[config.mk]
export PLATFORM = ihp-sg13g2
export DESIGN_NAME = shift_add_mult_seq
export DESIGN_NICKNAME = d
export VERILOG_FILES = /design/src/rtl/shift_add_mult_seq.sv
export SDC_FILE = /design/constraint.sdc
export NUM_CORES = 1
export LEC_CHECK = 0
export ABC_CLOCK_PERIOD_IN_PS = 1900
export BUFFER_PORTS_ARGS = -buffer_cell sg13g2_buf_4
export CAP_MARGIN = 15
export CORE_MARGIN = 20
export CORE_UTILIZATION = 40
export CTS_CLUSTER_DIAMETER = 30
export CTS_CLUSTER_SIZE = 6
export DETAILED_ROUTE_END_ITERATION = 6
export PLACE_DENSITY = 0.63
export SKIP_LAST_GASP = 1
export SYNTH_ARGS = -nofsm -noshare
export SYNTH_HDL_FRONTEND = slang
export SYNTH_SLANG_ARGS = --single-unit
[constraint.sdc]
create_clock -name clk -period 1.9 [get_ports clk]
set_input_delay 0.095 -clock clk [delete_from_list [all_inputs] [get_ports clk]]
set_output_delay 0.095 -clock clk [all_outputs]
set_load 0.005 [all_outputs]
[src/rtl/shift_add_mult_seq.sv]
// Sequential shift-and-add unsigned multiplier with a start/busy/done handshake.
// Optional build macro MULT_EARLY_EXIT_EN: finish as soon as no multiplier bits remain.
module shift_add_mult_seq #(
    parameter int WIDTH = 4
) (
    input  logic               clk,
    input  logic               rst,
    input  logic               start,
    input  logic [WIDTH-1:0]   a,
    input  logic [WIDTH-1:0]   b,
    output logic               busy,
    output logic               done,
    output logic [2*WIDTH-1:0] product
);

    localparam int CNT_W = (WIDTH > 1) ? $clog2(WIDTH) : 1;
    localparam logic [CNT_W-1:0] LAST_CNT = CNT_W'(WIDTH - 1);

    typedef enum logic [1:0] {
        IDLE = 2'd0,
        CALC = 2'd1,
        DONE = 2'd2
    } state_t;

    state_t               state_q,   state_d;
    logic [2*WIDTH-1:0]   mcand_q,   mcand_d;
    logic [WIDTH-1:0]     mplier_q,  mplier_d;
    logic [2*WIDTH-1:0]   acc_q,     acc_d;
    logic [CNT_W-1:0]     cnt_q,     cnt_d;
    logic [2*WIDTH-1:0]   product_q, product_d;

    logic [2*WIDTH-1:0]   addend;
    logic [WIDTH-1:0]     mplierShifted;
    logic                 lastIter;

    assign addend        = mplier_q[0] ? mcand_q : '0;
    assign mplierShifted = mplier_q >> 1;

    // The sum includes this iteration's add, so the final edge must load it into product.
`ifdef MULT_EARLY_EXIT_EN
    assign lastIter = (cnt_q == LAST_CNT) || (mplierShifted == '0);
`else
    assign lastIter = (cnt_q == LAST_CNT);
`endif

    always_comb begin
        state_d   = state_q;
        mcand_d   = mcand_q;
        mplier_d  = mplier_q;
        acc_d     = acc_q;
        cnt_d     = cnt_q;
        product_d = product_q;
        case (state_q)
            IDLE: begin
                if (start) begin
                    mcand_d  = {{WIDTH{1'b0}}, a};
                    mplier_d = b;
                    acc_d    = '0;
                    cnt_d    = '0;
                    state_d  = CALC;
                end
            end
            CALC: begin
                acc_d    = acc_q + addend;
                mcand_d  = mcand_q << 1;
                mplier_d = mplierShifted;
                cnt_d    = cnt_q + 1'b1;
                if (lastIter) begin
                    product_d = acc_q + addend;
                    state_d   = DONE;
                end
            end
            DONE: begin
                state_d = IDLE;
            end
            default: begin
                state_d = IDLE;
            end
        endcase
    end

    always_ff @(posedge clk or negedge rst) begin
        if (!rst) begin
            state_q   <= IDLE;
            mcand_q   <= '0;
            mplier_q  <= '0;
            acc_q     <= '0;
            cnt_q     <= '0;
            product_q <= '0;
        end else begin
            state_q   <= state_d;
            mcand_q   <= mcand_d;
            mplier_q  <= mplier_d;
            acc_q     <= acc_d;
            cnt_q     <= cnt_d;
            product_q <= product_d;
        end
    end

    assign busy    = (state_q == CALC);
    assign done    = (state_q == DONE);
    assign product = product_q;

endmodule

==> results.txt, run 1 <==
At the end of the flow, the number of nets in the layout was 273. Deepest level of the CTS H-tree: 3. For the number of antenna violations at the first check in global routing, the log shows 0. The final route contains 1600 vias.

The startpoint identified for the worst register-to-register timing path is state_q[1]$_DFFE_PN0P_. In this run the core area contains 23 standard-cell rows. The netlist uses 27 different library cells. Hold is met by 57.3 ps. After clock tree synthesis, the repair step resized 0 gates. Once detailed placement completed, the half-perimeter wirelength came to 4540 µm. Measured in cells, the most critical reg-to-reg path has a length of 7.

For the final routed database, the setup TNS stands at 0 ps. The warning count from the yosys run is 1. Before CTS, the worst setup slack after placement is 385 ps. The tool flagged a number of max-cap violations equal to 0. The tools report the final hold violation count as 0. Once the clock tree was built, the setup fixing pass inserted 0 buffers. The worst path meets setup with 390 ps of slack.

The region available for standard cell placement spans 0.00801 mm². For this run, the leading register cell type out of synthesis is dfrbpq_1. Top metal layer carrying routed signals: Metal4. The total overflow reported by the global router is 0. The smallest clock period supported by the final layout is computed as 1510 ps.

The logs give 4.76 ps for the clock tree skew after final layout and 5.12% for the global routing usage summed across all routing layers. The tools report the max-slew violation count as 0. The global placer's final weighted congestion is 0.508. Data on the critical path is required at its endpoint by 2000 ps.

Slowest cell on the critical path: nand3_1. The worst IR drop on VDD was 8.87 mV; the register clock-pin slew on the reported worst setup and hold paths was 40 ps. The diode insertion count for antenna repair was 0. Number of detailed-route iterations in the first pass: 4. Cells fill 47.7% of the core in the end.

The flow ran to the end, and the final reports show no timing, DRC or antenna violations. The first global-routing pass estimated 9860 µm of wire. Setup repair after global routing left no endpoint under its margin.

The max-fanout violation count was 0; the maximum fanout along the worst path was 8. The detailed router put a total of 3100 µm of wire on Metal2. After detailed routing, the number of remaining DRC violations is 0. The die boundary height was 132 µm. TritonCTS built the clock tree. From synthesis to final layout, the design area changed by 12.2%. The tools report the number of failing setup endpoints in the final timing report as 0. The clock reaches the later pin of the worst-skew pair after 230 ps. The detailed router finished its first iteration with 116 violations. The design received a total of 0 well taps at floorplan. The tools report the number of global-route vias before repair as 1638. The leakage power summed over all cells was 0.274 µW. Wire segments on Metal3 add up to 2810 µm in the final route. Clock tree synthesis selected as its root buffer the cell buf_4.

Tracing the worst setup path back leads to its startpoint at state_q[1]$_DFFE_PN0P_. In this run the mean area of a mapped cell was 15.0 µm². At the pin with the least slew margin, the transition time is 314 ps. Dividing the final minimum period by the clock period gives 79.5%. The number of clock buffers added by TritonCTS is 9. On the worst path, the slowest cell contributes a delay of 330 ps. Once detail routing completed, the nets flagged for antenna violations numbered 0. The share of post-route cells with drive strength above 1 works out to 11.5%. Headroom to the max-slew limit came out at 87.5%.

In this run the tool buffered the top-level ports with 20 buffer cells. The nature of the critical path endpoint was a flop. STA classifies the critical path startpoint as a flop.

The routed wire length per instance is 23.1 µm. The critical path in this run is classified as flop to flop. The power density normalized to cell area works out to 722 mW/mm². Setup slack on the worst reg-to-reg path comes out at 390 ps. Entering global routing, the biggest net connects 9 pins.

The x dimension of the die works out to 132 µm. The final layout contains routed wiring with a total length of 6000 µm. The tools report the maximum operating frequency as 662 MHz. The cell count after synthesis came out at 227. In this run the deepest clock path goes through 2 buffers. The initial utilization of the core area, before any placement, comes to 42.5%. The number of hold buffers added after CTS was 0.

Using the TritonRoute via totals, the vias-per-cell ratio works out to 6.15. For this design the top-level I/O count stands at 21. The tightest min-delay check is of the input pin to asynchronous set/reset pin type. In this run, synthesis produced a sequential element count of 32.

STA puts the critical path data arrival time at 1610 ps. Sequential cells were found to cover 46.0% of the synthesized design area. The die covers 0.0175 mm².

Traced cell by cell, the critical path runs through inv_1 -> nand2_1 -> inv_1 -> nand3_1 -> buf_1 -> buf_1 -> o21ai_1. The worst register-to-register path ends at product[3]$_DFFE_PN0P_. Counting every net in the synthesized netlist gives 238. In the detailed route, the total length drawn on Metal4 is 95 µm. The count of clock tree sinks was 32; the synthesized area was 0.00341 mm².
[registers in the layout, summed over array words and instances (netlist names)]
register and cells:
acc_q 8, state_q 2, mcand_q 8, cnt_q 2, mplier_q 4, product 8
[cells in the final DEF, fill, tap and decap left out]
cell,n
and4_1,1
and3_1,3
mux2_1,3
nor3_1,7
nand3_1,9
nor2_1,14
a221oi_1,4
buf_1,17
a21oi_1,9
o21ai_1,25
and2_1,3
nand3b_1,1
buf_4,29
a21o_1,10
or2_2,1
nor2b_1,11
nand4_1,3
inv_1,15
nand2b_1,6
dfrbpq_1,32
nand2_1,30
xnor2_1,6
a22oi_1,16
or2_1,1
xor2_1,4
[worst max-delay path, delay by kind of cell, from the launching register on]
family / cells / cell delay [ps]
flops: 1 / 210
buf+inv: 4 / 620
simple gates: 2 / 460
compound gates: 1 / 100
[power by group]
| part | switching, µW | total [µW] | internal (µW) |
|---|---|---|---|
| combinational | 513 | 939 | 426 |
| clock | 156 | 329 | 173 |
| sequential | 179 | 1490 | 1310 |
| total | 848 | 2760 | 1910 |
[cells in the mapped netlist (4+ instances only)]
cell      count  area [µm²]
a21o_1       10         127
a21oi_1       9        81.6
a221oi_1      4        58.1
a22oi_1      16         174
buf_1         8        58.1
dfrbpq_1     32        1570
inv_1        15        81.6
nand2_1      30         218
nand2b_1      6        54.4
nand3_1       9        81.6
nor2_1       14         102
nor2b_1      11        99.8
nor3_1        7        63.5
o21ai_1      25         227
xnor2_1       6        87.1
xor2_1        4        58.1
[layout make-up]
class                   count  area [µm²]
clock buffers               9         131
fillers                   508        4190
inverters                  15        81.6
multi-input cells         167        1630
flip-flops and latches     32        1570
repair buffers             37         414
[stage by stage]
step / std cells / area (µm²) / total power (µW)
2_1_floorplan: 227 / 3410 / 2140
3_3_place_gp: 251 / 3690 / 2450
3_5_place_dp: 251 / 3690 / 2450
4_1_cts: 260 / 3820 / 2790
5_1_grt: 260 / 3820 / 2960
6_report: 260 / 3820 / 2760
[layer usage]
metal / up-vias / track usage [%]
Metal1: 874 / -
Metal2: 705 / 12.7
Metal3: 21 / 8.29
Metal4: 0 / 0
Metal5: - / 0
[worst max path at each step]
stage	depth (start not counted)	endpoint
after floorplan	6	acc_q[6]$_DFFE_PN0P_
after global placement	7	product[3]$_DFFE_PN0P_
after detailed placement	7	product[3]$_DFFE_PN0P_
after CTS	7	product[3]$_DFFE_PN0P_
after global routing	7	product[3]$_DFFE_PN0P_
final	7	product[3]$_DFFE_PN0P_
[kinds of logic after synthesis]
logic type	after synthesis	synth area share [%]
muxes	3	1.60
and+or+nand+nor	90	22.4
AOI/OAI and AO/OA	64	19.6
xor gates and xnor gates	10	4.26
DFF	32	46.0
buffers and inverters	28	6.17
(Power assumes the default switching activity.)
==> inputs of run 2 (changes only) <==
--- a/config.mk
+++ b/config.mk
@@ -5,7 +5,7 @@
 export SDC_FILE = /design/constraint.sdc
 export NUM_CORES = 1
 export LEC_CHECK = 0
-export ABC_CLOCK_PERIOD_IN_PS = 1900
+export ABC_CLOCK_PERIOD_IN_PS = 1300
 export BUFFER_PORTS_ARGS = -buffer_cell sg13g2_buf_4
 export CAP_MARGIN = 15
 export CORE_MARGIN = 20
@@ -13,7 +13,7 @@
 export CTS_CLUSTER_DIAMETER = 30
 export CTS_CLUSTER_SIZE = 6
 export DETAILED_ROUTE_END_ITERATION = 6
-export PLACE_DENSITY = 0.63
+export PLACE_DENSITY = 0.65
 export SKIP_LAST_GASP = 1
 export SYNTH_ARGS = -nofsm -noshare
 export SYNTH_HDL_FRONTEND = slang
==> constraint.sdc (replaced) <==
create_clock -name clk -period 1.3 [get_ports clk]
set_input_delay 0.065 -clock clk [delete_from_list [all_inputs] [get_ports clk]]
set_output_delay 0.065 -clock clk [all_outputs]
set_load 0.005 [all_outputs]
==> results.txt, run 2 (synthesis gave the netlist of run 1 again) <==
The power density normalized to cell area came out at 1050 mW/mm². The worst setup path is captured at a flop. The net count of the finished layout is 286. The tools report the number of fillers in the final layout as 498. The run gives 0 as the max-slew violation count. The share of post-route cells with drive strength above 1 is 13.2%. The tools report the master cell of the clock root buffer as buf_4. The half-perimeter wire length after detailed placement was 4850 µm. TritonCTS built the clock tree. Of the available clock period, the critical path in the final layout requires 92.4%. The placed instances occupy a cell area of 0.00379 mm². Tracing the worst setup path back leads to its startpoint at acc_q[0]$_DFFE_PN0P_.

The tools report the max-fanout violation count as 0. The global-route Metal2 utilization is 11.9%. From left edge to right edge, the die measures 132 µm. For this run, global-route usage on Metal3 was measured as 9.27%.

The final critical-path required period was 1200 ps; the via count normalized by instance count was 6.27. Critical register-to-register path startpoint: acc_q[0]$_DFFE_PN0P_. The worst IR drop on VDD was 10.3 mV. Critical path class: flop to flop.

Post-route setup TNS: 0 ps. The number of global-route vias before repair was 1717. The run gives 89.2% as the tightest slew margin relative to the limit.

Maximum number of pins on one net before global-route repair: 9. The flow ran to the end, and the final reports show no timing, DRC or antenna violations. The final instance area was 0.00394 mm²; the number of buffers inserted by port buffering was 20.

The logs give 273 for the final cell count without fillers and 9 for the number of clock buffers inserted by TritonCTS. After detailed routing, the average wire length per cell comes to 23.1 µm. The number of primary I/O pins was 21; the diode insertion count for antenna repair was 0. The tap cell instance count was 0.

Global routing usage summed across all routing layers: 5.22%. The deepest level of the CTS H-tree was 3. The routed design has 6300 µm of wire. The initial utilization of the core area, before any placement, comes to 42.5%. For this run, design rule violations remaining after detail routing come to 0.

The number of placed instances, taps included is 263, and the leakage power summed over all cells is 0.269 µW. The placeable core region is 0.00801 mm², and the maximum operating frequency is 832 MHz. The standard-cell row count was 23; the total die area was 0.0175 mm². Data required time of the worst path: 1410 ps.

The number of antenna violations at the first check in global routing is 0. Setup repair after global routing left no endpoint under its margin. The first global-routing pass estimated 9930 µm of wire. The number of buffers on the longest clock path is 2. Busiest layer in global routing: Metal2.

Die boundary height: 132 µm. Startpoint class of the critical path: a flop. The count of nets left with antenna violations once routing finished came out at 0. The global placer's final weighted congestion came out at 0.495. For this run the aggregate overflow at the end of global routing stands at 0.

The logs give 1712 for the via count and 49 for the violation count after the first detailed-route iteration. At the pin with the least slew margin, the transition time is 271 ps. The register clock-pin slew on the reported worst setup and hold paths was 40 ps.

The overall power after layout came out at 4130 µW. The tree built by TritonCTS fans out to 32 sinks. The number of detailed-route iterations in the first pass came out at 4.

The path class of the tightest hold or removal check is input pin to asynchronous set/reset pin. For the worst-skew pair, the clock arrives at the later sink with an insertion delay of 220 ps. Global routing consumed, on the Metal4 layer, 0% of the routing resources. On the final layout, the worst clock skew is 4.92 ps. The number of hold buffers added after cts was 0. Of all nets on the critical path, the largest fanout is 3. Data on the critical path arrives at its endpoint at 1310 ps.

The tools report the max-capacitance violation count as 0. The library cells used most frequently in the layout, excluding fill and tap cells, are dfrbpq_1 (30), buf_4 (30), nand2_1 (29). The final hold violation count is 0, and the post-synthesis to final-layout area growth is 15.5%.

The number of failing setup endpoints in the final timing report came out at 0.
==> run 2: layout make-up <==
type                       count  area, µm²  share of cell area, %
clock buffer                   9        131                   3.32
inverter                      15       81.6                   2.07
multi-input combinational    167       1630                   41.5
sequential                    32       1570                   39.9
timing repair buffer          50        519                   13.2
==> run 2: report_power, final <==
group / internal [µW] / total [µW] / switching [µW]
sequential: 1920 / 2170 / 242
clock: 253 / 488 / 235
combinational: 675 / 1480 / 803
total: 2850 / 4130 / 1280
==> run 2: per-layer routing <==
metal   share of wire [%]  wire length (µm)
Metal2                 49              3100
Metal3                 48              3040
Metal4                2.5               158
Metal5                  0                 0
==> run 2: timing repair <==
item / in CTS / in global routing
setup buffers: 0 / 1
gates resized for setup: 0 / 3
endpoints found under the setup margin: 0 / 3
==> run 2: worst max-delay path, cell delays in order, from the launching register on <==
cell and delay [ps]:
dfrbpq_1 190, a21o_1 130, a221oi_1 170, o21ai_1 110
a221oi_1 260, and2_1 150, mux2_1 90
==> run 2: stage by stage <==
stage | hold slack [ps] | worst slack [ps] | utilization [%]
finish | 60.6 | 98.4 | 49.1
CTS | 50.8 | 64.5 | 49.0
detailed placement | 285 | 79.7 | 47.3
global route | 44.3 | 3.63 | 49.1
floorplan | 162 | 137 | -
global placement | 275 | 106 | 47.3
==> run 2: worst paths after layout <==
kind	to	slack [ps]	cells after the start
hold reg to reg	product[2]$_DFFE_PN0P_	290	2
hold / removal	cnt_q[1]$_DFFE_PN0P_	60	1
setup / recovery	acc_q[7]$_DFFE_PN0P_	100	6
min in group clk	mplier_q[3]$_DFFE_PN0P_	60	3
max in group asynchronous	acc_q[4]$_DFFE_PN0P_	860	3
setup reg to reg	acc_q[7]$_DFFE_PN0P_	100	6
==> inputs of run 3 (changes only) <==
--- a/config.mk
+++ b/config.mk
@@ -5,6 +5,7 @@
 export SDC_FILE = /design/constraint.sdc
 export NUM_CORES = 1
 export LEC_CHECK = 0
+export ABC_AREA = 1
 export ABC_CLOCK_PERIOD_IN_PS = 1300
 export BUFFER_PORTS_ARGS = -buffer_cell sg13g2_buf_4
 export CAP_MARGIN = 15
@@ -13,7 +14,7 @@
 export CTS_CLUSTER_DIAMETER = 30
 export CTS_CLUSTER_SIZE = 6
 export DETAILED_ROUTE_END_ITERATION = 6
-export PLACE_DENSITY = 0.65
+export PLACE_DENSITY = 0.66
 export SKIP_LAST_GASP = 1
 export SYNTH_ARGS = -nofsm -noshare
 export SYNTH_HDL_FRONTEND = slang
==> results.txt, run 3 <==
The run gives 1284 as the number of global-route vias before repair. The final critical-path required period came out at 1270 ps. Startpoint class of the critical path: a flop.

The warning count from the yosys run came out at 1. During I/O placement, the number of pins put on the boundary was 21. Across the run, the number of max-cap violations was 0. Synthesis instantiated 19 different standard cells from the library. By area the synthesized netlist is led by dfrbpq_1 (56%), nand2_1 (5.4%), o21ai_1 (4.8%). In this run the remaining antenna-violating nets after routing total 0. The commonest cells after synthesis are dfrbpq_1 (32), inv_1 (24), nand2_1 (21).

From left edge to right edge, the die measures 124 µm. The first global-routing pass estimated 7870 µm of wire. The tools report the max-fanout violation count as 0. The tightest slew margin relative to the limit is 90.8%. From bottom edge to top edge, the die measures 124 µm. The maximum number of pins on one net before global-route repair is 9, and the number of placed instances, taps included is 201. The path class of the tightest hold or removal check is input pin to flop. Of the available clock period, the critical path in the final layout requires 98.0%.

The final cell count without fillers was 215. TritonCTS built the clock tree. Slowest cell on the critical path: dfrbpq_2.

The cell depth of the worst min-delay path was 3; the maximum fanout along the worst path was 7. Power spread over the standard cell area amounts to 1220 mW/mm². The top cell type by area accounts for 55.5% of the synthesized area. The number of clock buffers added by TritonCTS is 9.

The data required time of the worst path was 1390 ps; the leakage power summed over all cells was 0.220 µW. 0 antenna diodes ended up in the layout. The critical path goes through buf_1 -> nand3_1 -> o21ai_1 -> nand2_1 -> nand2_2 -> nand2_2 -> nand2_2 -> nand2_2 -> nand2_2 -> nand2_2 -> nand2_2 -> xor2_1 -> nand2_1 -> o21ai_1. In the post-synthesis netlist, the cell with the most instances is dfrbpq_1.

The logs give 51.1% for the share of the core filled with cells and 4.71% for the global routing usage summed across all routing layers. The violation count after the first detailed-route iteration came out at 93. Dividing the detail-routed wire length by the instance count gives 22.6 µm. The tools report the via count as 1256. The tools report the number of nets in the finished design as 228. The logs give 2 for the number of buffers on the longest clock path and 5 for the number of detailed-route iterations in the first pass. Cells with a size suffix above 1 make up 21.9% of the layout.

Summed over all layers, the global routing overflow is 0. Worst IR drop on VDD: 8.99 mV. For the final hold violation count, the log shows 0.

Fill cells in the final layout number 386. Timing would allow up to 785 MHz. The mean post-synth cell area is 16.8 µm². For the max-slew violation count, the log shows 0. The register bit count reported by yosys is 32, and the slew at the pin with the worst max-slew slack is 230 ps.

Clock-pin slew was measured on the worst setup and hold paths at 40 ps. The tools report the clock insertion delay at the later pin of the skew report as 220 ps. For this run, the slowest stage of the critical path takes 220 ps. The number of nets handed over by synthesis was 179.

Total wire length: 4860 µm. Of all cell types, the one taking the most synthesized area is dfrbpq_1. The logs give 3580 µm for the half-perimeter wire length after detailed placement and 0.00282 mm² for the synthesized area. In the routed design, unresolved DRC markers number 0. The clock tree skew after final layout is 3.17 ps.

The setup path with the least slack is of type flop to flop. The run gives 32 as the count of clock tree sinks. The library cells used most frequently in the layout, excluding fill and tap cells, are dfrbpq_1 (31), buf_4 (29), inv_1 (24). The register area share after synthesis came out at 55.5%. The via count normalized by instance count was 5.84; the number of antenna violations at the first check in global routing was 0. For the global placer's final weighted congestion, the log shows 0.477. The die covers 0.0154 mm². Setup repair after global routing could not meet its margin everywhere. The run finished with clean final reports.

The number of buffers inserted by port buffering was 20; the standard-cell row count was 21. The library cell used most frequently in the layout, excluding fill and tap cells, is dfrbpq_1. Once the floorplan was initialized, standard cells occupied 42.6% of the core. The overall power after layout came out at 4140 µW. In this run the clock root is driven by a buf_4. During tapcell insertion the tool placed 0 well taps. The run gives 1370 ps as the arrival time at the worst endpoint. The area growth from synthesis to layout is 20.1%. STA classifies the critical path endpoint as a flop. For the instance count of the mapped netlist, the log shows 168.

In this run the standard cell core region covers 0.00663 mm². For the deepest level of the CTS H-tree, the log shows 3. Most common cell type on the critical path: nand2_2. The number of cells on the worst reg-to-reg path is 14. Setup violations remaining at the end of the flow were counted as 0. In the synthesized netlist the dominant register cell turns out to be dfrbpq_1.
[run 3: cell count changes after synthesis, sizes merged, moves of 6 or more]
cell,delta
o21ai,-10
inv,+10
a22oi,-16
nor2,-7
a21o,-10
nand2b,-6
buf,-8
[run 3: power by group]
group	internal, µW	switching, µW
Clock	253	231
Sequential	1990	181
Combinational	701	783
[run 3: area by class of cell]
type | instances | area [µm²] | area share (%)
inverters | 25 | 142 | 4.17
clock buffers | 9 | 131 | 3.85
multi-input cells | 106 | 1060 | 31.3
flip-flops and latches | 32 | 1570 | 46.3
repair buffers | 43 | 488 | 14.4
[run 3: cell families (layout without fill, tap and decap cells)]
group	after synthesis	after routing	synth area share (%)
flops	32	32	55.5
mux	6	6	3.86
xor+xnor	7	7	3.60
compound gates	29	29	10.5
simple gates	64	64	19.7
buf+inv	30	77	6.88
[run 3: worst max-delay path, delay by kind of cell (launching register included)]
kind | cells | cell delay (ps)
simple gates | 10 | 580
buf+inv | 1 | 80
xor+xnor | 1 | 140
flops | 1 | 220
compound gates | 2 | 120
[run 3: path summary, 6_finish.rpt]
path | start | to | slack, ps
setup / recovery | mplier_q[0]$_DFFE_PN0P_ | acc_q[6]$_DFFE_PN0P_ | 30
hold / removal | b[3] | mplier_q[3]$_DFFE_PN0P_ | 20
setup reg to reg | mplier_q[0]$_DFFE_PN0P_ | acc_q[6]$_DFFE_PN0P_ | 30
hold reg to reg | product[7]$_DFFE_PN0P_ | product[7]$_DFFE_PN0P_ | 300
max in group asynchronous | rst | mplier_q[1]$_DFFE_PN0P_ | 970
min in group asynchronous | rst | state_q[0]$_DFFE_PN0P_ | 50
[run 3: routing by layer]
metal	routed length (µm)	GRT usage, %	share of wire [%]
Metal2	2290	11.3	47
Metal3	2340	7.72	48
Metal4	224	0.333	4.6
Metal5	0	0	0
[run 3: timing repair]
action / CTS / global route
setup buffers: 0 / 4
pin swaps: 0 / 6
hold endpoints to repair: 1 / 0
gates resized for setup: 1 / 1
hold buffers: 1 / 0
endpoints found under the setup margin: 1 / 5
[run 3: per-stage QoR]
| step | setup WS (ps) | instance area, µm² | hold WS (ps) | TNS (ps) |
|---|---|---|---|---|
| 2_1_floorplan | 71.1 | 2820 | 162 | 0 |
| 3_3_place_gp | 73.9 | 3210 | 240 | 0 |
| 3_5_place_dp | 11.1 | 3210 | 236 | 0 |
| 4_1_cts | 36.1 | 3360 | 15.7 | 0 |
| 5_1_grt | -81.1 | 3390 | 30.4 | -222 |
| 6_report | 25.4 | 3390 | 22.5 | 0 |
